Note: the PDK is modified. The flow below ran on ASAP7 with modified .lib files, in which the cells' delays, pin capacitances and power were randomly rescaled. The results are therefore not those of the original ASAP7. The other PDK files (.lef, .gds, wire RC) are unchanged.

<file path="src/rtl/ahb_mtx_pkg.sv">
// Shared AHB encodings and default-slave FSM state type for the bus-matrix
// input-port decoder.
package ahb_mtx_pkg;

    localparam int unsigned ADDR_W = 22;   // decoded HADDR[31:10]
    localparam int unsigned DATA_W = 32;

    localparam logic [1:0] HTRANS_IDLE   = 2'b00;
    localparam logic [1:0] HTRANS_BUSY   = 2'b01;
    localparam logic [1:0] HTRANS_NONSEQ = 2'b10;
    localparam logic [1:0] HTRANS_SEQ    = 2'b11;

    localparam logic [1:0] HRESP_OKAY  = 2'b00;
    localparam logic [1:0] HRESP_ERROR = 2'b01;

    typedef enum logic [1:0] {
        DFT_IDLE = 2'd0,
        DFT_ERR1 = 2'd1,
        DFT_ERR2 = 2'd2
    } dft_state_e;

endpackage

</file>
<file path="src/rtl/ahb_mtx_dft_slave.sv">
// Default slave for unmapped accesses: answers NONSEQ/SEQ with a two-cycle
// AHB ERROR response, IDLE/BUSY with zero-wait OKAY.
// Ports:
//   HCLK, HRESET   clock, synchronous active-high reset
//   hsel           default slave addressed by the input stage
//   htrans         HTRANS of the address phase
//   hready         input-stage HREADY (address phase accepted)
//   hreadyout      registered HREADYOUT
//   hresp          registered HRESP
//   err_pulse_c    high in the cycle whose edge enters ERR1
module ahb_mtx_dft_slave
    import ahb_mtx_pkg::*;
(
    input  logic       HCLK,
    input  logic       HRESET,
    input  logic       hsel,
    input  logic [1:0] htrans,
    input  logic       hready,
    output logic       hreadyout,
    output logic [1:0] hresp,
    output logic       err_pulse_c
);

    dft_state_e state_d, state_q;
    logic       hreadyout_d, hreadyout_q;
    logic [1:0] hresp_d, hresp_q;
    logic       start_c;

    // A qualifying access is an accepted NONSEQ/SEQ transfer to this slave.
    assign start_c = hsel & hready &
                     ((htrans == HTRANS_NONSEQ) | (htrans == HTRANS_SEQ));

    // Next state and next registered outputs.
    always_comb begin
        state_d     = state_q;
        hreadyout_d = 1'b1;
        hresp_d     = HRESP_OKAY;
        err_pulse_c = 1'b0;
        case (state_q)
            DFT_IDLE: if (start_c) state_d = DFT_ERR1;
            DFT_ERR1: state_d = DFT_ERR2;
            DFT_ERR2: state_d = start_c ? DFT_ERR1 : DFT_IDLE;
            default:  state_d = DFT_IDLE;
        endcase
        if (state_d == DFT_ERR1) begin
            hreadyout_d = 1'b0;
            err_pulse_c = 1'b1;      // ERR1 lasts one cycle, so every entry is a new error
        end
        if (state_d != DFT_IDLE) hresp_d = HRESP_ERROR;
    end

    always_ff @(posedge HCLK) begin
        if (HRESET) begin
            state_q     <= DFT_IDLE;
            hreadyout_q <= 1'b1;
            hresp_q     <= HRESP_OKAY;
        end else begin
            state_q     <= state_d;
            hreadyout_q <= hreadyout_d;
            hresp_q     <= hresp_d;
        end
    end

    assign hreadyout = hreadyout_q;
    assign hresp     = hresp_q;

endmodule

</file>
<file path="src/rtl/ahb_mtx_param_decoder.sv">
// AHB bus-matrix input-port decoder: selects one of NUM_PORTS output stages
// (or the built-in default slave) from HADDR[31:10], tracks the data phase
// and returns ready/resp/rdata/ruser from the selected stage.
// Ports:
//   HCLK, HRESET     clock, synchronous active-high reset
//   HREADYS          input-stage HREADY
//   sel_dec          input-stage HSEL
//   decode_addr_dec  HADDR[31:10]
//   trans_dec        HTRANS
//   active_in        per-port active flags
//   readyout_in      per-port HREADYOUT
//   resp_in          per-port HRESP, port i at [2*i +: 2]
//   rdata_in         per-port HRDATA, port i at [32*i +: 32]
//   ruser_in         per-port HRUSER, port i at [32*i +: 32]
//   err_clr          clears err_count (wins over increment)
//   sel_out          one-hot HSEL to the output stages
//   active_dec       active flag of the addressed port
//   HREADYOUTS       HREADY feedback
//   HRESPS           HRESP feedback
//   HRDATAS          read data
//   HRUSERS          user read data
//   err_count        saturating count of ERROR responses issued
module ahb_mtx_param_decoder
    import ahb_mtx_pkg::*;
#(
    parameter int unsigned                      NUM_PORTS    = 4,
    parameter logic [ADDR_W*NUM_PORTS-1:0]      REGION_BASE  = {NUM_PORTS{22'h0}},
    parameter logic [ADDR_W*NUM_PORTS-1:0]      REGION_LIMIT = {NUM_PORTS{22'h0}},
    parameter int unsigned                      ERRCNT_W     = 16
) (
    input  logic                          HCLK,
    input  logic                          HRESET,
    input  logic                          HREADYS,
    input  logic                          sel_dec,
    input  logic [ADDR_W-1:0]             decode_addr_dec,
    input  logic [1:0]                    trans_dec,
    input  logic [NUM_PORTS-1:0]          active_in,
    input  logic [NUM_PORTS-1:0]          readyout_in,
    input  logic [2*NUM_PORTS-1:0]        resp_in,
    input  logic [DATA_W*NUM_PORTS-1:0]   rdata_in,
    input  logic [DATA_W*NUM_PORTS-1:0]   ruser_in,
    input  logic                          err_clr,
    output logic [NUM_PORTS-1:0]          sel_out,
    output logic                          active_dec,
    output logic                          HREADYOUTS,
    output logic [1:0]                    HRESPS,
    output logic [DATA_W-1:0]             HRDATAS,
    output logic [DATA_W-1:0]             HRUSERS,
    output logic [ERRCNT_W-1:0]           err_count
);

    logic [NUM_PORTS-1:0] hit_c;
    logic [NUM_PORTS:0]   addr_sel_c;
    logic [NUM_PORTS:0]   data_sel_d, data_sel_q;
    logic [ERRCNT_W-1:0]  err_cnt_d, err_cnt_q;
    logic                 dft_hsel_c;
    logic                 dft_ready;
    logic [1:0]           dft_resp;
    logic                 err_pulse_c;

    // Per-port inclusive region compare.
    for (genvar i = 0; i < int'(NUM_PORTS); i++) begin : g_region
        assign hit_c[i] = (decode_addr_dec >= REGION_BASE[ADDR_W*i +: ADDR_W]) &&
                          (decode_addr_dec <= REGION_LIMIT[ADDR_W*i +: ADDR_W]);
    end

    // Priority encode (lowest index wins), default slave on miss.
    always_comb begin
        addr_sel_c            = '0;
        addr_sel_c[NUM_PORTS] = 1'b1;
        for (int i = int'(NUM_PORTS) - 1; i >= 0; i--) begin
            if (hit_c[i]) begin
                addr_sel_c    = '0;
                addr_sel_c[i] = 1'b1;
            end
        end
        // IDLE cycles stay on the port that owns the current data phase.
        if ((trans_dec == HTRANS_IDLE) && (|data_sel_q[NUM_PORTS-1:0])) begin
            addr_sel_c = data_sel_q;
        end
    end

    assign sel_out    = sel_dec ? addr_sel_c[NUM_PORTS-1:0] : '0;
    assign active_dec = addr_sel_c[NUM_PORTS] | (|(addr_sel_c[NUM_PORTS-1:0] & active_in));
    assign dft_hsel_c = sel_dec & addr_sel_c[NUM_PORTS];

    ahb_mtx_dft_slave u_dft_slave (
        .HCLK        (HCLK),
        .HRESET      (HRESET),
        .hsel        (dft_hsel_c),
        .htrans      (trans_dec),
        .hready      (HREADYS),
        .hreadyout   (dft_ready),
        .hresp       (dft_resp),
        .err_pulse_c (err_pulse_c)
    );

    // Data-phase owner and error counter next state.
    always_comb begin
        data_sel_d = HREADYS ? addr_sel_c : data_sel_q;
        err_cnt_d  = err_cnt_q;
        if (err_clr) begin
            err_cnt_d = '0;
        end else if (err_pulse_c && !(&err_cnt_q)) begin
            err_cnt_d = err_cnt_q + ERRCNT_W'(1);
        end
    end

    always_ff @(posedge HCLK) begin
        if (HRESET) begin
            data_sel_q <= '0;
            err_cnt_q  <= '0;
        end else begin
            data_sel_q <= data_sel_d;
            err_cnt_q  <= err_cnt_d;
        end
    end

    // Data-phase response mux; no owner gives an idle OKAY.
    always_comb begin
        HREADYOUTS = 1'b1;
        HRESPS     = HRESP_OKAY;
        HRDATAS    = '0;
        HRUSERS    = '0;
        for (int i = 0; i < int'(NUM_PORTS); i++) begin
            if (data_sel_q[i]) begin
                HREADYOUTS = readyout_in[i];
                HRESPS     = resp_in[2*i +: 2];
                HRDATAS    = rdata_in[DATA_W*i +: DATA_W];
                HRUSERS    = ruser_in[DATA_W*i +: DATA_W];
            end
        end
        if (data_sel_q[NUM_PORTS]) begin
            HREADYOUTS = dft_ready;
            HRESPS     = dft_resp;
        end
    end

    assign err_count = err_cnt_q;

endmodule

</file>
<file path="config.mk">
export PLATFORM = asap7
export DESIGN_NAME = ahb_mtx_param_decoder
export DESIGN_NICKNAME = d
export VERILOG_FILES = /design/src/rtl/ahb_mtx_pkg.sv /design/src/rtl/ahb_mtx_dft_slave.sv /design/src/rtl/ahb_mtx_param_decoder.sv
export SDC_FILE = /design/constraint.sdc
export NUM_CORES = 1
export LEC_CHECK = 0
export ABC_AREA = 1
export BUFFER_PORTS_ARGS = -buffer_cell BUFx4_ASAP7_75t_R
export CAP_MARGIN = 30
export CORE_ASPECT_RATIO = 2
export CORE_UTILIZATION = 25
export CORNER = TC
export DETAILED_ROUTE_END_ITERATION = 7
export GPL_TIMING_DRIVEN = 1
export PLACE_DENSITY = 0.64
export SLEW_MARGIN = 10
export SYNTH_ARGS = -nofsm -noshare
export SYNTH_HDL_FRONTEND = slang
export SYNTH_SLANG_ARGS = --single-unit
export TC_NLDM_LIB_FILES = /design/modified/asap7sc7p5t_AO_RVT_TT_nldm_211120.lib /design/modified/asap7sc7p5t_INVBUF_RVT_TT_nldm_220122.lib /design/modified/asap7sc7p5t_OA_RVT_TT_nldm_211120.lib /design/modified/asap7sc7p5t_SIMPLE_RVT_TT_nldm_211120.lib /design/modified/asap7sc7p5t_SEQ_RVT_TT_nldm_220123.lib
</file>
<file path="constraint.sdc">
# times in ps, capacitances in fF
create_clock -name HCLK -period 160 [get_ports HCLK]
set_input_delay 24 -clock HCLK [delete_from_list [all_inputs] [get_ports HCLK]]
set_output_delay 24 -clock HCLK [all_outputs]
set_load 2 [all_outputs]
</file>
<file path="asap7_excerpts/config.mk">
# Excerpt of asap7/config.mk
# A value set with ?= is a default, which the design's own settings replace.
export DONT_USE_CELLS          = *x1p*_ASAP7* *xp*_ASAP7*
export DONT_USE_CELLS          += SDF* ICG*
export IO_PLACER_H             ?= M4
export IO_PLACER_V             ?= M5
export PLACE_DENSITY ?= 0.60
export MIN_ROUTING_LAYER       ?= M2
export MIN_CLK_ROUTING_LAYER   ?= M4
export MAX_ROUTING_LAYER       ?= M7
</file>
<file path="asap7_excerpts/tech.lef">
# Excerpt of asap7/lef/asap7_tech_1x_201209.lef
LAYER M2
  TYPE ROUTING ;
  DIRECTION HORIZONTAL ;
  WIDTH 0.018 ;
  PITCH 0.045 0.036 ;
END M2
LAYER M3
  TYPE ROUTING ;
  DIRECTION VERTICAL ;
  PITCH 0.036 ;
  WIDTH 0.018 ;
END M3
LAYER M4
  TYPE ROUTING ;
  DIRECTION HORIZONTAL ;
  PITCH 0.048 ;
  WIDTH 0.024 ;
END M4
LAYER M5
  TYPE ROUTING ;
  DIRECTION VERTICAL ;
  PITCH 0.048 ;
  WIDTH 0.024 ;
END M5
LAYER M6
  TYPE ROUTING ;
  DIRECTION HORIZONTAL ;
  PITCH 0.064 ;
  WIDTH 0.032 ;
END M6
LAYER M7
  TYPE ROUTING ;
  DIRECTION VERTICAL ;
  PITCH 0.064 ;
  WIDTH 0.032 ;
  TYPE ROUTING ;
  DIRECTION VERTICAL ;
END M7
# Excerpt of asap7/lef/asap7sc7p5t_28_R_1x_220121a.lef
SITE asap7sc7p5t
  CLASS CORE ;
  SIZE 0.054 BY 0.270 ;
END asap7sc7p5t
</file>
<file path="asap7_excerpts/setRC.tcl">
# Excerpt of asap7/setRC.tcl
# kohm/um and fF/um, for estimates until the routed wires are extracted.
set_layer_rc -layer M2 -resistance 4.62311E-02 -capacitance 1.84542E-01
set_layer_rc -layer M3 -resistance 3.63251E-02 -capacitance 1.53955E-01
set_layer_rc -layer M4 -resistance 2.03083E-02 -capacitance 1.89434E-01
set_layer_rc -layer M5 -resistance 1.93005E-02 -capacitance 1.71593E-01
set_layer_rc -layer M6 -resistance 1.18619E-02 -capacitance 1.76146E-01
set_layer_rc -layer M7 -resistance 1.25311E-02 -capacitance 1.47030E-01
set_wire_rc -signal -resistance 3.23151E-02 -capacitance 1.73323E-01
set_wire_rc -clock -resistance 5.13971E-02 -capacitance 1.44549E-01
</file>
<file path="asap7_excerpts/modified/cells.lib">
/* modified .lib: these are not the original PDK's values */
/* Excerpt of the modified library that the flow read. It holds, for a selection of cell families,
   the type with the most total area after synthesis (run 1). Some cells of the worst setup path
   after layout (run 1) are included. Delay tables are given for some arcs of that path, cut to the
   rows and columns near its slews and loads. Of an arc's conditions, only those that set its delay
   on the path are kept. Further tables are examples, with their first few index points only. All
   files have the units and conditions of the first. Everything else is left out. */
/* /design/modified/asap7sc7p5t_AO_RVT_TT_nldm_211120.lib (modified) */
library (asap7sc7p5t_AO_RVT_TT_nldm_211120) {
  delay_model : table_lookup;
  capacitive_load_unit (1,ff);
  leakage_power_unit : "1pW";
  time_unit : "1ps";
  voltage_unit : "1V";
  input_threshold_pct_fall : 50;
  input_threshold_pct_rise : 50;
  nom_voltage : 0.7;
  output_threshold_pct_fall : 50;
  output_threshold_pct_rise : 50;
  slew_lower_threshold_pct_fall : 10;
  slew_lower_threshold_pct_rise : 10;
  slew_upper_threshold_pct_fall : 90;
  slew_upper_threshold_pct_rise : 90;
  lu_table_template (delay_template_7x7_x1) {
    variable_1 : input_net_transition;
    variable_2 : total_output_net_capacitance;
  }
  power_lut_template (power_template_7x7_x1) {
    variable_1 : input_transition_time;
    variable_2 : total_output_net_capacitance;
  }
  cell (AO21x1_ASAP7_75t_R) {
    area : 0.08748;
    pin (Y) {
      direction : output;
      function : "(A1 * A2) + (B)";
      timing () {
        related_pin : "A2";
        timing_sense : positive_unate;
        timing_type : combinational;
        cell_fall (delay_template_7x7_x1) {
          index_1 ("10, 20");
          index_2 ("0.72, 1.44");
          values ( \
            "17.2728, 19.8399", \
            "19.8378, 22.3978" \
          );
        }
      }
    }
    pin (A1) {
      direction : input;
      capacitance : 0.528224;
      rise_capacitance : 0.528224;
      fall_capacitance : 0.520105;
    }
    pin (A2) {
      direction : input;
      capacitance : 0.541519;
      rise_capacitance : 0.541519;
      fall_capacitance : 0.541129;
    }
    pin (B) {
      direction : input;
      capacitance : 0.5422;
      rise_capacitance : 0.536284;
      fall_capacitance : 0.5422;
    }
  }
  cell (AO221x1_ASAP7_75t_R) {
    area : 0.1458;
    leakage_power () {
      value : 131.159;
    }
    pin (Y) {
      direction : output;
      function : "(A1 * A2) + (B1 * B2) + (C)";
      timing () {
        related_pin : "B2";
        timing_sense : positive_unate;
        timing_type : combinational;
        when : "(A1 * !A2 * B1 * !C)";
        cell_fall (delay_template_7x7_x1) {
          index_1 ("5, 10, 20");
          index_2 ("0.72, 1.44, 2.88, 5.76");
          values ( \
            "23.3593, 26.4216, 31.4763, 40.2478", \
            "24.4183, 27.4746, 32.5339, 41.3008", \
            "26.8426, 29.9037, 34.9624, 43.7275" \
          );
        }
      }
      internal_power () {
        related_pin : "C";
        when : "(!A1 * !A2 * !B1 * !B2)";
        rise_power (power_template_7x7_x1) {
          index_1 ("5, 10, 20");
          index_2 ("0.72, 1.44");
          values ( \
            "0.100015, 0.104036", \
            "0.0976117, 0.101461", \
            "0.0929376, 0.0956702" \
          );
        }
      }
    }
    pin (A1) {
      direction : input;
      capacitance : 0.448314;
      rise_capacitance : 0.441675;
      fall_capacitance : 0.448314;
    }
    pin (A2) {
      direction : input;
      capacitance : 0.415726;
      rise_capacitance : 0.413622;
      fall_capacitance : 0.415726;
    }
    pin (B1) {
      direction : input;
      capacitance : 0.491944;
      rise_capacitance : 0.491763;
      fall_capacitance : 0.491944;
    }
    pin (B2) {
      direction : input;
      capacitance : 0.460706;
      rise_capacitance : 0.460706;
      fall_capacitance : 0.455435;
    }
    pin (C) {
      direction : input;
      capacitance : 0.457575;
      rise_capacitance : 0.451489;
      fall_capacitance : 0.457575;
    }
  }
}
/* /design/modified/asap7sc7p5t_INVBUF_RVT_TT_nldm_220122.lib (modified) */
library (asap7sc7p5t_INVBUF_RVT_TT_nldm_211120) {
  lu_table_template (delay_template_7x7_x1) {
    variable_1 : input_net_transition;
    variable_2 : total_output_net_capacitance;
  }
  cell (BUFx2_ASAP7_75t_R) {
    area : 0.0729;
    leakage_power () {
      value : 124.148;
    }
    pin (Y) {
      direction : output;
      function : "A";
    }
    pin (A) {
      direction : input;
      capacitance : 0.443452;
      rise_capacitance : 0.443452;
      fall_capacitance : 0.443411;
    }
  }
  cell (BUFx4f_ASAP7_75t_R) {
    area : 0.11664;
    pin (Y) {
      direction : output;
      function : "A";
      timing () {
        related_pin : "A";
        timing_sense : positive_unate;
        timing_type : combinational;
        cell_fall (delay_template_7x7_x1) {
          index_1 ("5, 10");
          index_2 ("2.88, 5.76");
          values ( \
            "10.0082, 11.7349", \
            "11.0399, 12.7105" \
          );
        }
      }
    }
    pin (A) {
      direction : input;
      capacitance : 0.833478;
      rise_capacitance : 0.833478;
      fall_capacitance : 0.833112;
    }
  }
  cell (INVx1_ASAP7_75t_R) {
    area : 0.04374;
    leakage_power () {
      value : 70.5991;
    }
    pin (Y) {
      direction : output;
      function : "!A";
    }
    pin (A) {
      direction : input;
      capacitance : 0.743914;
      rise_capacitance : 0.743914;
      fall_capacitance : 0.743576;
    }
  }
  cell (INVx2_ASAP7_75t_R) {
    area : 0.05832;
    pin (Y) {
      direction : output;
      function : "!A";
      timing () {
        related_pin : "A";
        timing_sense : negative_unate;
        timing_type : combinational;
        cell_rise (delay_template_7x7_x1) {
          index_1 ("10, 20, 40");
          index_2 ("2.88, 5.76, 11.52");
          values ( \
            "6.60057, 9.99507, 16.7394", \
            "8.74333, 12.2605, 18.9466", \
            "11.8493, 16.4086, 23.3641" \
          );
        }
      }
    }
    pin (A) {
      direction : input;
      capacitance : 1.43137;
      rise_capacitance : 1.43137;
      fall_capacitance : 1.42993;
    }
  }
}
/* /design/modified/asap7sc7p5t_OA_RVT_TT_nldm_211120.lib (modified) */
library (asap7sc7p5t_OA_RVT_TT_nldm_211120) {
  lu_table_template (delay_template_7x7_x1) {
    variable_1 : input_net_transition;
    variable_2 : total_output_net_capacitance;
  }
  power_lut_template (power_template_7x7_x1) {
    variable_1 : input_transition_time;
    variable_2 : total_output_net_capacitance;
  }
  cell (OA21x2_ASAP7_75t_R) {
    area : 0.10206;
    leakage_power () {
      value : 145.814;
    }
    pin (Y) {
      direction : output;
      function : "(A1 * B) + (A2 * B)";
      timing () {
        related_pin : "A1";
        timing_sense : positive_unate;
        timing_type : combinational;
        cell_rise (delay_template_7x7_x1) {
          index_1 ("5, 10, 20");
          index_2 ("1.44, 2.88, 5.76");
          values ( \
            "10.7278, 12.6035, 15.859", \
            "11.5013, 13.3757, 16.6272", \
            "13.1849, 15.0309, 18.2881" \
          );
        }
      }
      internal_power () {
        related_pin : "B";
        when : "(!A1 * A2)";
        rise_power (power_template_7x7_x1) {
          index_1 ("5, 10, 20");
          index_2 ("1.44, 2.88");
          values ( \
            "0.211107, 0.221309", \
            "0.206607, 0.216501", \
            "0.201521, 0.206101" \
          );
        }
      }
    }
    pin (A1) {
      direction : input;
      capacitance : 0.654527;
      rise_capacitance : 0.645631;
      fall_capacitance : 0.654527;
    }
    pin (A2) {
      direction : input;
      capacitance : 0.690171;
      rise_capacitance : 0.68903;
      fall_capacitance : 0.690171;
    }
    pin (B) {
      direction : input;
      capacitance : 0.675732;
      rise_capacitance : 0.675732;
      fall_capacitance : 0.666831;
    }
  }
}
/* /design/modified/asap7sc7p5t_SIMPLE_RVT_TT_nldm_211120.lib (modified) */
library (asap7sc7p5t_SIMPLE_RVT_TT_nldm_211120) {
  lu_table_template (delay_template_7x7_x1) {
    variable_1 : input_net_transition;
    variable_2 : total_output_net_capacitance;
  }
  cell (AND2x2_ASAP7_75t_R) {
    area : 0.08748;
    leakage_power () {
      value : 122.825;
    }
    pin (Y) {
      direction : output;
      function : "(A * B)";
      timing () {
        related_pin : "A";
        timing_sense : positive_unate;
        timing_type : combinational;
        cell_rise (delay_template_7x7_x1) {
          index_1 ("5, 10, 20");
          index_2 ("1.44, 2.88");
          values ( \
            "18.4443, 21.8454", \
            "19.594, 22.9849", \
            "21.7853, 25.1703" \
          );
        }
      }
    }
    pin (A) {
      direction : input;
      capacitance : 0.536492;
      rise_capacitance : 0.536492;
      fall_capacitance : 0.521814;
    }
    pin (B) {
      direction : input;
      capacitance : 0.584217;
      rise_capacitance : 0.583888;
      fall_capacitance : 0.584217;
    }
  }
  cell (NAND2x1_ASAP7_75t_R) {
    area : 0.08748;
    leakage_power () {
      value : 78.4625;
    }
    pin (Y) {
      direction : output;
      function : "(!A) + (!B)";
      timing () {
        related_pin : "A";
        timing_sense : negative_unate;
        timing_type : combinational;
        cell_rise (delay_template_7x7_x1) {
          index_1 ("5, 10, 20");
          index_2 ("0.72, 1.44");
          values ( \
            "5.70741, 7.33772", \
            "6.65088, 8.3347", \
            "8.66289, 10.315" \
          );
        }
      }
    }
    pin (A) {
      direction : input;
      capacitance : 0.970379;
      rise_capacitance : 0.970379;
      fall_capacitance : 0.934892;
    }
    pin (B) {
      direction : input;
      capacitance : 0.970524;
      rise_capacitance : 0.969066;
      fall_capacitance : 0.970524;
    }
  }
  cell (NOR2x1_ASAP7_75t_R) {
    area : 0.08748;
    leakage_power () {
      value : 114.888;
    }
    pin (Y) {
      direction : output;
      function : "(!A * !B)";
    }
    pin (A) {
      direction : input;
      capacitance : 0.981333;
      rise_capacitance : 0.944468;
      fall_capacitance : 0.981333;
    }
    pin (B) {
      direction : input;
      capacitance : 0.996836;
      rise_capacitance : 0.996836;
      fall_capacitance : 0.994416;
    }
  }
  cell (NOR2x2_ASAP7_75t_R) {
    area : 0.1458;
    pin (Y) {
      direction : output;
      function : "(!A * !B)";
      timing () {
        related_pin : "B";
        timing_sense : negative_unate;
        timing_type : combinational;
        cell_fall (delay_template_7x7_x1) {
          index_1 ("10, 20");
          index_2 ("1.44, 2.88");
          values ( \
            "6.33011, 8.02442", \
            "8.14462, 10.312" \
          );
        }
      }
    }
    pin (A) {
      direction : input;
      capacitance : 1.89217;
      rise_capacitance : 1.82539;
      fall_capacitance : 1.89217;
    }
    pin (B) {
      direction : input;
      capacitance : 2.00981;
      rise_capacitance : 2.00981;
      fall_capacitance : 2.00265;
    }
  }
  cell (OR3x1_ASAP7_75t_R) {
    area : 0.08748;
    leakage_power () {
      value : 98.7865;
    }
    pin (Y) {
      direction : output;
      function : "(A) + (B) + (C)";
      timing () {
        related_pin : "A";
        timing_sense : positive_unate;
        timing_type : combinational;
        cell_rise (delay_template_7x7_x1) {
          index_1 ("5, 10, 20");
          index_2 ("0.72, 1.44");
          values ( \
            "7.98282, 9.819", \
            "8.98824, 10.8209", \
            "10.7132, 12.5504" \
          );
        }
      }
    }
    pin (A) {
      direction : input;
      capacitance : 0.727556;
      rise_capacitance : 0.727556;
      fall_capacitance : 0.724977;
    }
    pin (B) {
      direction : input;
      capacitance : 0.680266;
      rise_capacitance : 0.666344;
      fall_capacitance : 0.680266;
    }
    pin (C) {
      direction : input;
      capacitance : 0.680618;
      rise_capacitance : 0.665397;
      fall_capacitance : 0.680618;
    }
  }
  cell (XOR2x2_ASAP7_75t_R) {
    area : 0.16038;
    leakage_power () {
      value : 201.008;
    }
    pin (Y) {
      direction : output;
      function : "(A * !B) + (!A * B)";
      timing () {
        related_pin : "A";
        timing_sense : positive_unate;
        timing_type : combinational;
        when : "!B";
        cell_rise (delay_template_7x7_x1) {
          index_1 ("5, 10, 20");
          index_2 ("1.44, 2.88, 5.76");
          values ( \
            "15.6782, 18.3371, 22.8941", \
            "16.4992, 19.1563, 23.7133", \
            "18.0216, 20.6663, 25.2073" \
          );
        }
      }
    }
    pin (A) {
      direction : input;
      capacitance : 0.976087;
      rise_capacitance : 0.889496;
      fall_capacitance : 0.976087;
    }
    pin (B) {
      direction : input;
      capacitance : 1.03035;
      rise_capacitance : 1.03035;
      fall_capacitance : 1.0222;
    }
  }
}
/* /design/modified/asap7sc7p5t_SEQ_RVT_TT_nldm_220123.lib (modified) */
library (asap7sc7p5t_SEQ_RVT_TT_nldm_220123) {
  lu_table_template (delay_template_7x7) {
    variable_1 : input_net_transition;
    variable_2 : total_output_net_capacitance;
  }
  power_lut_template (passive_power_template_7x1) {
    variable_1 : input_transition_time;
  }
  cell (DFFHQNx1_ASAP7_75t_R) {
    area : 0.2916;
    leakage_power () {
      value : 211.358;
    }
    pin (QN) {
      direction : output;
      function : "IQN";
      timing () {
        related_pin : "CLK";
        timing_sense : non_unate;
        timing_type : rising_edge;
        cell_fall (delay_template_7x7) {
          index_1 ("5, 10");
          index_2 ("0.72, 1.44, 2.88, 5.76");
          values ( \
            "28.1458, 31.39, 36.5458, 44.2501", \
            "29.2239, 32.4672, 37.6235, 45.3281" \
          );
        }
      }
    }
    pin (CLK) {
      direction : input;
      capacitance : 0.450999;
      rise_capacitance : 0.450744;
      fall_capacitance : 0.450999;
      internal_power () {
        when : "(!D * !QN)";
        fall_power (passive_power_template_7x1) {
          index_1 ("5, 10, 20");
          values ( \
            "0.757465, 0.752935, 0.745148" \
          );
        }
      }
    }
    pin (D) {
      direction : input;
      capacitance : 0.530881;
      rise_capacitance : 0.530881;
      fall_capacitance : 0.527921;
    }
    ff (IQN,IQNN) {
      clocked_on : "CLK";
      next_state : "!D";
    }
  }
}
</file>
# results with the modified .lib
# [After elaboration in Yosys (flattened, before gate mapping)]
# Cells that the tools add are included.
[totals] output_inout_bits=88 input_bits=301 elab_cells=55 regBits=26
[classes] order_cmp=1 addsub=1 n_reduce_logical=10 muxes=27 eq_ne=5 bitwise=6
[op_table] operator="32-bit two-way mux" n=8
[op_table] operator="22-bit by 1-bit <= comparator with 1-bit output (second input constant)" n=1
[op_table] operator="16-bit by 1-bit adder with 16-bit output (second input constant)" n=1
[op_table] operator="16-bit AND reduction" n=1
[op_table] operator="2-bit two-way mux" n=6
[op_table] operator="5-bit two-way mux" n=2
[op_table] operator="1-bit two-way mux" n=9
[op_table] operator="4-bit OR reduction" n=2
[op_table] operator="2-bit equality test (second input constant)" n=3
[op_table] operator="2-bit case mux with 3 select lines" n=1
[op_table] operator="4-bit bitwise AND" n=1
[op_table] operator="2-bit by 1-bit equality test with 1-bit output (second input constant)" n=2
[op_table] operator="2-bit zero test" n=2
[op_table] operator="4-bit two-way mux" n=1
[op_table] operator="1-bit bitwise AND" n=3
[op_table] operator="1-bit logical AND" n=2
[op_table] operator="1-bit OR" n=2
[op_table] operator="2-bit nonzero test" n=1
[op_table] operator="2-bit OR reduction" n=1
[op_table] operator="1-bit zero test" n=1

# [Logic depth before layout (Yosys ltp)]
# Gate-level depths: netlist (run 1).
[logic_depth] depth_word=11 ltp_mapped=12 depth_no_buf=11

# [Modules after synthesis]
# A second synthesis (run 1) with hierarchy kept.
[unflattened] hier_cells=613 hier_area_um2=63.146
[modules_own_cells] module="ahb_mtx_param_decoder" cells_each=592 instances=1 seq_area_each_um2=6.124 area_each_um2=60.361
[modules_own_cells] module="ahb_mtx_dft_slave" cells_each=21 instances=1 seq_area_each_um2=1.166 area_each_um2=2.785

# [Worst setup path after synthesis (run 1)]
# OpenSTA, ideal clock, no wires.
[synth_timing] kind="register to output" startpoint="register data_sel_q[1]" endpoint="output HRDATAS[0]" path_slack_ps=3.5 t_arrival_ps=132.5 stages_incl_launch_ff=8 required_ps=136.0 path_buffers=3 cell_sequence="DFFHQNx1 BUFx2 INVx2 NOR2x1 BUFx2 BUFx2 AO221x1 AO21x1"
[synth_via] elab_chain_len=3
[synth_rtl] element="from (decl)" line="ahb_mtx_param_decoder.sv:54" text="logic [NUM_PORTS:0] data_sel_d, data_sel_q;"
[synth_rtl] element="from (signal assigned)" line="ahb_mtx_param_decoder.sv:114" text="data_sel_q <= data_sel_d;"
[synth_rtl] element="32-bit two-way mux (3 in series)" line="ahb_mtx_param_decoder.sv:126" text="if (data_sel_q[i]) begin"
[synth_rtl] element="to (decl)" line="ahb_mtx_param_decoder.sv:47" text="output logic [DATA_W-1:0] HRDATAS,"
# No other way between the ends.

# [Final worst setup path (run 1)]
[layout_timing] startpoint="register data_sel_q[1]" endpoint="output HRUSERS[12]"
[layout_via] elab_chain_len=3
[layout_rtl] element="32-bit two-way mux (3 in series)" line="ahb_mtx_param_decoder.sv:126"
[layout_rtl] element="to (decl)" line="ahb_mtx_param_decoder.sv:48" text="output logic [DATA_W-1:0] HRUSERS,"
# No other way between the ends.

# [Cells and area after synthesis (run 1), for the excerpt's cell types]
[synth_cell_usage] cell_type="AO221x1" n=66 area_um2=9.623
[synth_cell_usage] cell_type="DFFHQNx1" n=25 area_um2=7.290
[synth_cell_usage] cell_type="OA21x2" n=69 area_um2=7.042
[synth_cell_usage] cell_type="AO21x1" n=72 area_um2=6.299
[synth_cell_usage] cell_type="AND2x2" n=64 area_um2=5.599
[synth_cell_usage] cell_type="BUFx2" n=48 area_um2=3.499
[synth_cell_usage] cell_type="NAND2x1" n=33 area_um2=2.887
[synth_cell_usage] cell_type="INVx1" n=59 area_um2=2.581
[synth_cell_usage] cell_type="NOR2x1" n=26 area_um2=2.274
[synth_cell_usage] cell_type="NOR2x2" n=10 area_um2=1.458
[synth_cell_usage] cell_type="OR3x1" n=10 area_um2=0.875
[synth_cell_usage] cell_type="XOR2x2" n=2 area_um2=0.321
[synth_cell_usage] cell_type="INVx2" n=5 area_um2=0.292
[synth_cell_usage] cell_type="BUFx4f" n=1 area_um2=0.117
[synth_cell_usage] cell_type="other types (12)" n=59 area_um2=7.305
[synth_cell_usage] cell_type="all cells" n=549 area_um2=57.460

# [Slew, load and delay along the final worst setup path (run 1)]
# Loads are pin plus wire capacitance. Wire resistance can move a delay away from a plain table lookup.
[layout_launch] kind="register to output" launch_clock_arrival_ps=25.3
[layout_path_arcs] cell_type="DFFHQNx1" arc="CLK -> QN" edge_in_out="rise -> fall" input_wire_delay_ps=0.0 input_slew_ps=9.9 fanout=2 load_fF=2.14 cell_delay_ps=34.9
[layout_path_arcs] cell_type="INVx2" arc="A -> Y" edge_in_out="fall -> rise" input_wire_delay_ps=0.1 input_slew_ps=19.0 fanout=4 load_fF=3.76 cell_delay_ps=9.5
[layout_path_arcs] cell_type="NOR2x2" arc="B -> Y" edge_in_out="rise -> fall" input_wire_delay_ps=0.1 input_slew_ps=12.3 fanout=3 load_fF=2.76 cell_delay_ps=8.3
[layout_path_arcs] cell_type="BUFx6f" arc="A -> Y" edge_in_out="fall -> fall" input_wire_delay_ps=0.2 input_slew_ps=11.9 fanout=4 load_fF=7.73 cell_delay_ps=12.1
[layout_path_arcs] cell_type="BUFx12f" arc="A -> Y" edge_in_out="fall -> fall" input_wire_delay_ps=0.8 input_slew_ps=8.6 fanout=8 load_fF=6.49 cell_delay_ps=9.6
[layout_path_arcs] cell_type="AO221x1" arc="B2 -> Y" edge_in_out="fall -> fall" input_wire_delay_ps=1.6 input_slew_ps=7.6 fanout=1 load_fF=1.44 cell_delay_ps=26.9
[layout_path_arcs] cell_type="AO21x1" arc="A2 -> Y" edge_in_out="fall -> fall" input_wire_delay_ps=0.2 input_slew_ps=14.7 fanout=1 load_fF=0.89 cell_delay_ps=19.0
[layout_path_arcs] cell_type="BUFx4f" arc="A -> Y" edge_in_out="fall -> fall" input_wire_delay_ps=0.1 input_slew_ps=9.3 fanout=1 load_fF=2.31 cell_delay_ps=10.5
[layout_capture] t_arrival_ps=159.7 required_ps=136.0 path_slack_ps=-23.7

# results with the modified .lib
==> results.cfg, run 1 <==
[critical_path]
reg2reg_to = err_count[1]$_SDFFE_PP0P_
path_max_fanout = 8
crit_chain = INVx2 > NOR2x2 > BUFx6f > BUFx12f > AO221x1 > AO21x1 > BUFx4f
slowest_delay_ps = 35
cp-end-kind = output pin
crit_family = compound AO/OA/AOI/OAI gates
ff2ff_setup_slack_ps = 1
crit_buf_inv = 4
critPathRequiredTime_ps = 136
reg2reg_from = data_sel_q[3]$_SDFFE_PP0P_
cp-endpoint = HRUSERS[12]
crit_path_start = data_sel_q[1]$_SDFFE_PP0P_
worstPathArrival_ps = 160
reg2regPathDepth = 12
slowest_stage = DFFHQNx1
cp-start-kind = flop
worst-path-stages = 7
path_class = reg2out

[route]
wl_per_cell_um = 2.42
ant_nets = 0
vias = 7095
viasPerCell = 6.33
drc = 0
wl_mm = 2.71
drtPass1Iterations = 4
m4_length_um = 389
drt_iter0_markers = 146
dr_wl_m3_mm = 1.21
m2_length_um = 823

[sta]
tightestPinTransition_ps = 66.5
skew_ps = 1.14
clock.fmax_mhz = 5440
final_max_slew_viol_count = 0
setup_viol = 69
relSlewSlack = 0.792
rsz0062_at_grt = true
finalHoldViolations = 0
layout_setup_ws_ps = -23.7
min_period_ps = 184
min_period_over_period = 1.15

[final_layout]
final_cell_mix = BUFx4 (321), AO21x1 (72), BUFx4f (72)
n_antenna_cell = 0
layout-drive-gt1-share = 0.662
final_common_cell = BUFx4
multi_input_comb_area_sq_um = 43.1
nets = 1264
register_area_sq_um = 7.30
nFillCells = 1213
area_delta_synth_final_pct = 89.3
stdcell_count = 1120

[grt]
grt_max_degree = 47
grt_pass1_wl_mm = 3.83
grt_usage = 0.101
grt_pass1_vias = 6732
grt.overflow.total = 0

[clock_tree]
clock-sinks = 25
clock_latency_ps = 26
clk_pin_slew_ps = 10
root_buffer = BUFx8
numCtsBuffers = 3
hold_buffers = 0
cts_buffer_depth = 2
htreeDepth = 1
cts_tree = done

[run_status]
status = finished with violations
failed_checks = negative setup slack

[flow_run]
max-cap-violations = 0

[yosys]
syn_nets = 850
avgSynthCellArea_sq_um = 0.105
synth-seq-cells = 25
synth_warnings = 1
ys_types = 26
syn_area_sq_um = 57.5
netlist_instances = 549
ys_seq_area_frac = 0.127

[power_and_ir_drop]
peakVddDrop_v = 0.00477
leakagePower_nw = 131
power_density_nw_per_um2 = 7190
total_power_mw = 0.782

[die]
initial_core_util = 0.252
fp.coreArea_sq_um = 228
io_pins = 389
dieArea_sq_um = 298
chipWidth_um = 12.7
core.rowCount = 79
fp.dieH_um = 23.4

[place]
post-dp-hpwl_mm = 2.19
portBuffers = 388
gp_congestion = 0.554
dp.cells = 1090

[worst_hold_path]
min_delay_path_depth = 2
min_from = HRESET
hp-class = in2reg
-- through the flow --
step | setup slack [ps] | TNS (ps) | cell area [sq um] | util | hold slack (ps)
CTS | -21.9 | -1175 | 106 | 0.464 | 13.3
global placement | 1.82 | 0 | 102 | 0.449 | 35.3
global route | -28.5 | -1706 | 109 | 0.477 | 14.4
detailed placement | 0.691 | 0 | 102 | 0.449 | 36.0
floorplan | 3.52 | 0 | 57.5 | - | 32.0
finish | -23.7 | -1347 | 109 | 0.477 | 13.6
-- repair_timing --
item / 4_1_cts / 5_1_grt
resized for setup: 88 / 41
endpoints found under the setup margin: 69 / 86
setup buffers: 8 / 13
cloned: 1 / 9
pin swaps: 24 / 109
-- layer usage --
layer,GRT usage,part of all wire,vias up
M2,0.192,0.30,3507
M3,0.191,0.45,600
M7,0,0,-
M4,0.0538,0.14,244
M5,0.0633,0.11,0
M1,-,-,2744
M6,0,0,0
-- synthesized netlist by cell type, drive strengths merged --
| library cell | instances | share of area |
|---|---|---|
| AND3 | 2 | 0.0030 |
| BUF | 53 | 0.075 |
| OR2 | 8 | 0.012 |
| INV | 65 | 0.051 |
| OR3 | 10 | 0.015 |
| AO21 | 72 | 0.11 |
| NAND3 | 3 | 0.011 |
| NAND2 | 38 | 0.063 |
| AND4 | 1 | 0.0018 |
| XOR2 | 2 | 0.0056 |
| NOR2 | 36 | 0.065 |
| OAI21 | 30 | 0.061 |
| AOI21 | 2 | 0.0041 |
| AO221 | 66 | 0.17 |
| AND2 | 64 | 0.097 |
| DFFHQN | 25 | 0.13 |
| NOR3 | 3 | 0.0084 |
| OA21 | 69 | 0.12 |
-- sequential cells by signal, indices dropped and copies added, names as in the netlist --
| signal | flops |
|---|---|
| u_dft_slave.hreadyout | 1 |
| u_dft_slave.hresp | 1 |
| u_dft_slave.state_q | 2 |
| err_count | 16 |
| data_sel_q | 5 |
-- where the power goes --
part / internal [mW] / leakage, nW / switching, mW
sequential: 0.251 / 5.10 / 0.00172
combinational: 0.283 / 125 / 0.105
clock: 0.0839 / 0.760 / 0.0573
-- worst min path at each step --
stage,endpoint,slack [ps]
3_5_place_dp,u_dft_slave.state_q[1]$_SDFF_PP0_,36
6_report,u_dft_slave.hresp[0]$_SDFF_PP0_,14
5_1_grt,u_dft_slave.hresp[0]$_SDFF_PP0_,14
2_1_floorplan,data_sel_q[0]$_SDFFE_PP0P_,32
3_3_place_gp,u_dft_slave.state_q[1]$_SDFF_PP0_,35
4_1_cts,u_dft_slave.hresp[0]$_SDFF_PP0_,13
-- area by class of cell --
class | instances | area share
Clock buffer | 4 | 0.00576
Timing Repair Buffer | 462 | 0.461
Sequential cell | 25 | 0.0672
Multi-Input combinational cell | 406 | 0.397
Inverter | 65 | 0.0273
Tap cell | 158 | 0.0424
-- logic make-up (layout without fill, tap and decap cells) --
kind of cell              Yosys count  in the layout  synth area share
AOI/OAI and AO/OA                 239            239             0.465
xor gates and xnor gates            2              2           0.00558
buffers and inverters             118            531             0.126
DFF                                25             25             0.127
and+or+nand+nor                   165            165             0.277
Power figures use the tool's default switching activity.
==> inputs of run 2 (changes only) <==
--- a/config.mk
+++ b/config.mk
@@ -5,15 +5,14 @@
 export SDC_FILE = /design/constraint.sdc
 export NUM_CORES = 1
 export LEC_CHECK = 0
-export ABC_AREA = 1
 export BUFFER_PORTS_ARGS = -buffer_cell BUFx4_ASAP7_75t_R
 export CAP_MARGIN = 30
-export CORE_ASPECT_RATIO = 2
+export CORE_ASPECT_RATIO = 0.75
 export CORE_UTILIZATION = 25
 export CORNER = TC
 export DETAILED_ROUTE_END_ITERATION = 7
 export GPL_TIMING_DRIVEN = 1
-export PLACE_DENSITY = 0.64
+export PLACE_DENSITY = 0.68
 export SLEW_MARGIN = 10
 export SYNTH_ARGS = -nofsm -noshare
 export SYNTH_HDL_FRONTEND = slang
# results with the modified .lib
==> run 2 against run 1 <==
Critical endpoint is now active_dec. Wire length down 4.8%. Critical path type unchanged. Critical path depth is the same. First-iteration DRC count increased by 77%. Largest power group unchanged. Sequential power is 2% lower. Combinational power about the same. The flow still finishes with violations (negative setup slack).
==> results.cfg, run 2 <==
[sta]
layout_setup_ws_ps = -55.0
finalHoldViolations = 0
clock.fmax_mhz = 4650
tightestPinTransition_ps = 110
final_max_slew_viol_count = 0
min_period_over_period = 1.34
setup_viol = 90
rsz0062_at_grt = true
relSlewSlack = 0.656
skew_ps = 2.33
min_period_ps = 215

[final_layout]
n_antenna_cell = 0
nets = 1129
fin_area_sq_um = 95.3
area_delta_synth_final_pct = 110
final_cell_mix = BUFx4 (337), OA211x2 (77), AO21x1 (74)
layout-drive-gt1-share = 0.706
largest_reg_flops = 16
final_common_cell = BUFx4

[critical_path]
slowest_delay_ps = 37
crit_chain = AND4x1 > NOR2x1 > OR4x2 > BUFx6f > OAI21x1 > AO222x2 > BUFx6f
cp-start-kind = flop
slowest_stage = AND4x1
cp-end-kind = output pin
crit_family = simple AND/OR/NAND/NOR gates
worstPathArrival_ps = 191
path_class = reg2out
cp_common_cell = BUFx6f
crit_buf_inv = 2
critPathRequiredTime_ps = 136
path_max_fanout = 3

[die]
io_pins = 389
initial_core_util = 0.258
chipWidth_um = 17.6
core.rowCount = 42
fp.dieH_um = 13.7
fp.coreArea_sq_um = 176
dieArea_sq_um = 240

[route]
vias = 6757
ant_nets = 0
drc = 0
drt_iter0_markers = 259
wl_per_cell_um = 2.83
viasPerCell = 7.42
drtPass1Iterations = 4
wl_mm = 2.58

[grt]
use_m3 = 0.214
busiest_layer = M2
m2_usage = 0.247
grt_pass1_vias = 6379
grt_pass1_wl_mm = 3.57
grt.overflow.total = 0
m4_usage = 0.0577
grt_max_degree = 68
grt_usage = 0.119

[yosys]
synth_top_area_share = 0.215
ys_seq_area_frac = 0.161
ys_types = 27
async_reset_ff_frac = 0
avgSynthCellArea_sq_um = 0.114
yosys_most_used_dff = DFFHQNx1
syn_nets = 699
yosysMostFrequentCell = OA211x2
synth-seq-cells = 25
synth_common_cells = OA211x2 (77), AO21x1 (74), AO221x1 (67)
netlist_instances = 398
synth.area.top_cells = AO221x1 (22%), OA211x2 (20%), DFFHQNx1 (16%), AO21x1 (14%), BUFx2 (7.4%)
syn_area_sq_um = 45.4
synth_warnings = 1
yosys.area.top_type = AO221x1

[clock_tree]
root_buffer = BUFx4
htreeDepth = 1
hold_buffers = 0
clock-sinks = 25
clk_pin_slew_ps = 16
cts_tree = done
numCtsBuffers = 3
clock_latency_ps = 31
cts_buffer_depth = 2

[place]
postPlaceCellArea_sq_um = 90.6
gp_congestion = 0.616
place_ws_ps = -35.8
portBuffers = 388
post-dp-hpwl_mm = 2.12

[run_status]
status = finished with violations
failed_checks = negative setup slack

[flow_run]
max-cap-violations = 0

[power_and_ir_drop]
power_density_nw_per_um2 = 7690
peakVddDrop_v = 0.00366
total_power_mw = 0.733
leakagePower_nw = 115

[worst_hold_path]
hp-class = in2reg
==> run 2: worst register-to-register path, delay by kind of cell (launching register included) <==
family | cells | stage delay (ps)
flops | 1 | 34
compound gates | 2 | 27
simple gates | 4 | 96
buf+inv | 2 | 22
==> run 2: area by class of cell <==
cell class,instances,area [sq um]
fillers,864,80.4
repair buffers,474,50.4
multi-input cells,297,33.6
flip-flops and latches,25,7.29
well taps,84,2.45
inverters,27,1.28
clock buffers,3,0.306
clock inverters,1,0.0729
==> run 2: routing by layer <==
metal,routed length (um),part of all wire
M2,789,0.31
M3,1040,0.40
M4,453,0.18
M5,304,0.12
M6,0,0
M7,0,0
==> run 2: final timing paths <==
check / slack, ps / cells after the start / endpoint / startpoint
setup / recovery: -55 / 7 / active_dec / data_sel_q[1]$_SDFFE_PP0P_
hold / removal: 17 / 3 / err_count[15]$_SDFFE_PP0P_ / err_clr
setup reg to reg: -27 / 8 / err_count[9]$_SDFFE_PP0P_ / data_sel_q[1]$_SDFFE_PP0P_
hold reg to reg: 38 / 1 / u_dft_slave.state_q[1]$_SDFF_PP0_ / u_dft_slave.state_q[1]$_SDFF_PP0_
==> run 2: power breakdown <==
part           internal [mW]  switching, mW  total (mW)
registers              0.248        0.00116       0.249
logic                  0.293         0.0914       0.385
clock network         0.0414         0.0583      0.0998
==> run 2: cell families (layout without fill, tap and decap cells) <==
family                    after synthesis  in the layout  share of synthesized area
AOI/OAI and AO/OA                     234            234                      0.600
xor gates and xnor gates                1              1                    0.00386
buffers and inverters                  76            505                      0.108
DFF                                    25             25                      0.161
and+or+nand+nor                        62             62                      0.127
==> run 2: what timing repair did <==
action	CTS	global route
gates resized for setup	90	23
pin swaps	43	44
setup buffers	6	5
endpoints found under the setup margin	92	93
cloned	4	3
==> run 2: per-stage QoR <==
step                TNS [ps]  std cells  hold WS [ps]  utilization
CTS                    -3864        905          17.4        0.537
finish                 -3781        911          17.1        0.542
global placement       -1662        891          37.3        0.515
detailed placement     -1797        891          37.2        0.515
floorplan              -1260        398          32.3            -
global route           -4302        911          16.3        0.542
==> inputs of run 3 (changes only) <==
--- a/config.mk
+++ b/config.mk
@@ -5,6 +5,7 @@
 export SDC_FILE = /design/constraint.sdc
 export NUM_CORES = 1
 export LEC_CHECK = 0
+export ABC_AREA = 1
 export BUFFER_PORTS_ARGS = -buffer_cell BUFx4_ASAP7_75t_R
 export CAP_MARGIN = 30
 export CORE_ASPECT_RATIO = 0.75
@@ -12,7 +13,7 @@
 export CORNER = TC
 export DETAILED_ROUTE_END_ITERATION = 7
 export GPL_TIMING_DRIVEN = 1
-export PLACE_DENSITY = 0.68
+export PLACE_DENSITY = 0.64
 export SLEW_MARGIN = 10
 export SYNTH_ARGS = -nofsm -noshare
 export SYNTH_HDL_FRONTEND = slang
# results with the modified .lib
==> run 3 against run 2 <==
The flow still finishes with violations (negative setup slack). Critical path depth did not move. Combinational power hardly changed. Die area is 23% higher. First-iteration DRC count down 23%. Clock power down 1%. Critical endpoint is now HRESPS[0].
==> results.cfg, run 3 (synthesis gave the netlist of run 1 again) <==
[critical_path]
crit_chain = BUFx3 > BUFx12f > OA21x2 > NAND2x1 > INVx1 > OA21x2 > BUFx6f
path_max_fanout = 53
cp-end-kind = output pin
path_class = reg2out
crit_family = flip-flops
slowest_delay_ps = 42
worstPathArrival_ps = 163
slowest_stage = DFFHQNx2
critPathRequiredTime_ps = 136
crit_buf_inv = 4
cp-start-kind = flop
cp_common_cell = OA21x2

[power_and_ir_drop]
p_switching_mw = 0.162
clkPwrFrac = 0.134
pwr-share-comb = 0.525
swShare = 0.221
leakagePower_nw = 129
intPower_mw = 0.573
peakVddDrop_v = 0.00360
power_density_nw_per_um2 = 6950
seqPwrFrac = 0.341

[final_layout]
largest_reg_flops = 16
stdcell_count = 1049
layout-drive-gt1-share = 0.662
area_delta_synth_final_pct = 84.2
final_cell_mix = BUFx4 (321), AO21x1 (72), OA21x2 (69)
final_common_cell = BUFx4
n_antenna_cell = 0
fin_area_sq_um = 106
nets = 1255

[sta]
layout_setup_ws_ps = -27.4
clock.fmax_mhz = 5340
min_period_ps = 187
tightestPinTransition_ps = 80.4
min_period_over_period = 1.17
final_max_slew_viol_count = 0
rsz0062_at_grt = true
setup_viol = 70
tns_ps = -1672
relSlewSlack = 0.749
finalHoldViolations = 0
skew_ps = 2.36

[route]
wl_mm = 2.72
drtPass1Iterations = 4
drt_iter0_markers = 199
vias = 7136
drc = 0
viasPerCell = 6.80
ant_nets = 0
wl_per_cell_um = 2.59

[place]
gp_congestion = 0.635
post-dp-hpwl_mm = 2.27
postPlaceCellArea_sq_um = 101
place_ws_ps = 4.74
dp.cells = 1028
portBuffers = 388

[die]
dieArea_sq_um = 295
fp.dieH_um = 15.1
core.rowCount = 48
io_pins = 389
fp.coreArea_sq_um = 226
initial_core_util = 0.254
chipWidth_um = 19.5

[flow_run]
max-cap-violations = 0

[worst_hold_path]
hp-class = in2reg

[clock_tree]
cts_buffer_depth = 2
clk_pin_slew_ps = 16
clock_latency_ps = 31
htreeDepth = 1
cts_tree = done
root_buffer = BUFx4
clock-sinks = 25
numCtsBuffers = 3
hold_buffers = 0

[grt]
grt_usage = 0.105
grt.overflow.total = 0
grt_pass1_wl_mm = 3.85
grt_max_degree = 55
grt_pass1_vias = 6653

[run_status]
status = finished with violations
failed_checks = negative setup slack
==> run 3: changes by cell type in the layout (fill, tap and decap cells not counted), moves of 18 or more <==
cell,delta
AND2x2,+60
BUFx3,-23
INVx1,+31
NAND2x1,+28
NOR2x1,+18
OA211x2,-77
OA21x2,+66
OAI21x1,+24
==> run 3: final timing paths <==
check / to / startpoint / cells after the start / slack [ps]
min reg2reg: u_dft_slave.state_q[1]$_SDFF_PP0_ / u_dft_slave.state_q[1]$_SDFF_PP0_ / 2 / 36
max: HRESPS[0] / data_sel_q[3]$_SDFFE_PP0P_ / 7 / -27
max reg2reg: data_sel_q[4]$_SDFFE_PP0P_ / data_sel_q[3]$_SDFFE_PP0P_ / 12 / -0.05
min: u_dft_slave.hresp[0]$_SDFF_PP0_ / HRESET / 2 / 9
==> run 3: timing repair <==
item                       in CTS  in global routing
setup buffers                   8                  8
setup endpoints to repair      70                 84
pin swaps                     137                 22
gates resized for setup        98                 21
gates cloned                    3                  1
==> run 3: cell type report <==
class                      count  area [sq um]
multi-input combinational    406          43.1
timing repair buffer         453          49.2
clock inverter                 1        0.0729
inverter                      65          3.00
sequential                    25          7.30
tap                           96          2.80
clock buffer                   3         0.306
fill                        1186           120
==> run 3: routing by layer <==
layer,routed length [um],GRT usage,share of wire
M2,868,0.201,0.32
M3,1060,0.181,0.39
M4,429,0.0689,0.16
M5,362,0.0716,0.13
M6,0,0,0
M7,0,0,0
==> run 3: per-stage QoR <==
stage / hold WS (ps) / power (mW) / util
4_1_cts: 8.14 / 0.738 / 0.462
3_5_place_dp: 36.0 / 0.625 / 0.446
2_1_floorplan: 32.0 / 0.353 / -
6_report: 8.95 / 0.735 / 0.468
5_1_grt: 8.00 / 0.754 / 0.468
3_3_place_gp: 35.3 / 0.624 / 0.446
==> run 3: power by group through the flow <==
stage	clock network, mW	logic (mW)	registers, mW
finish	0.0988	0.386	0.251
global route	0.107	0.397	0.250
CTS	0.103	0.384	0.251
detailed placement	0	0.366	0.259
global placement	0	0.366	0.259
floorplan	0	0.0949	0.258
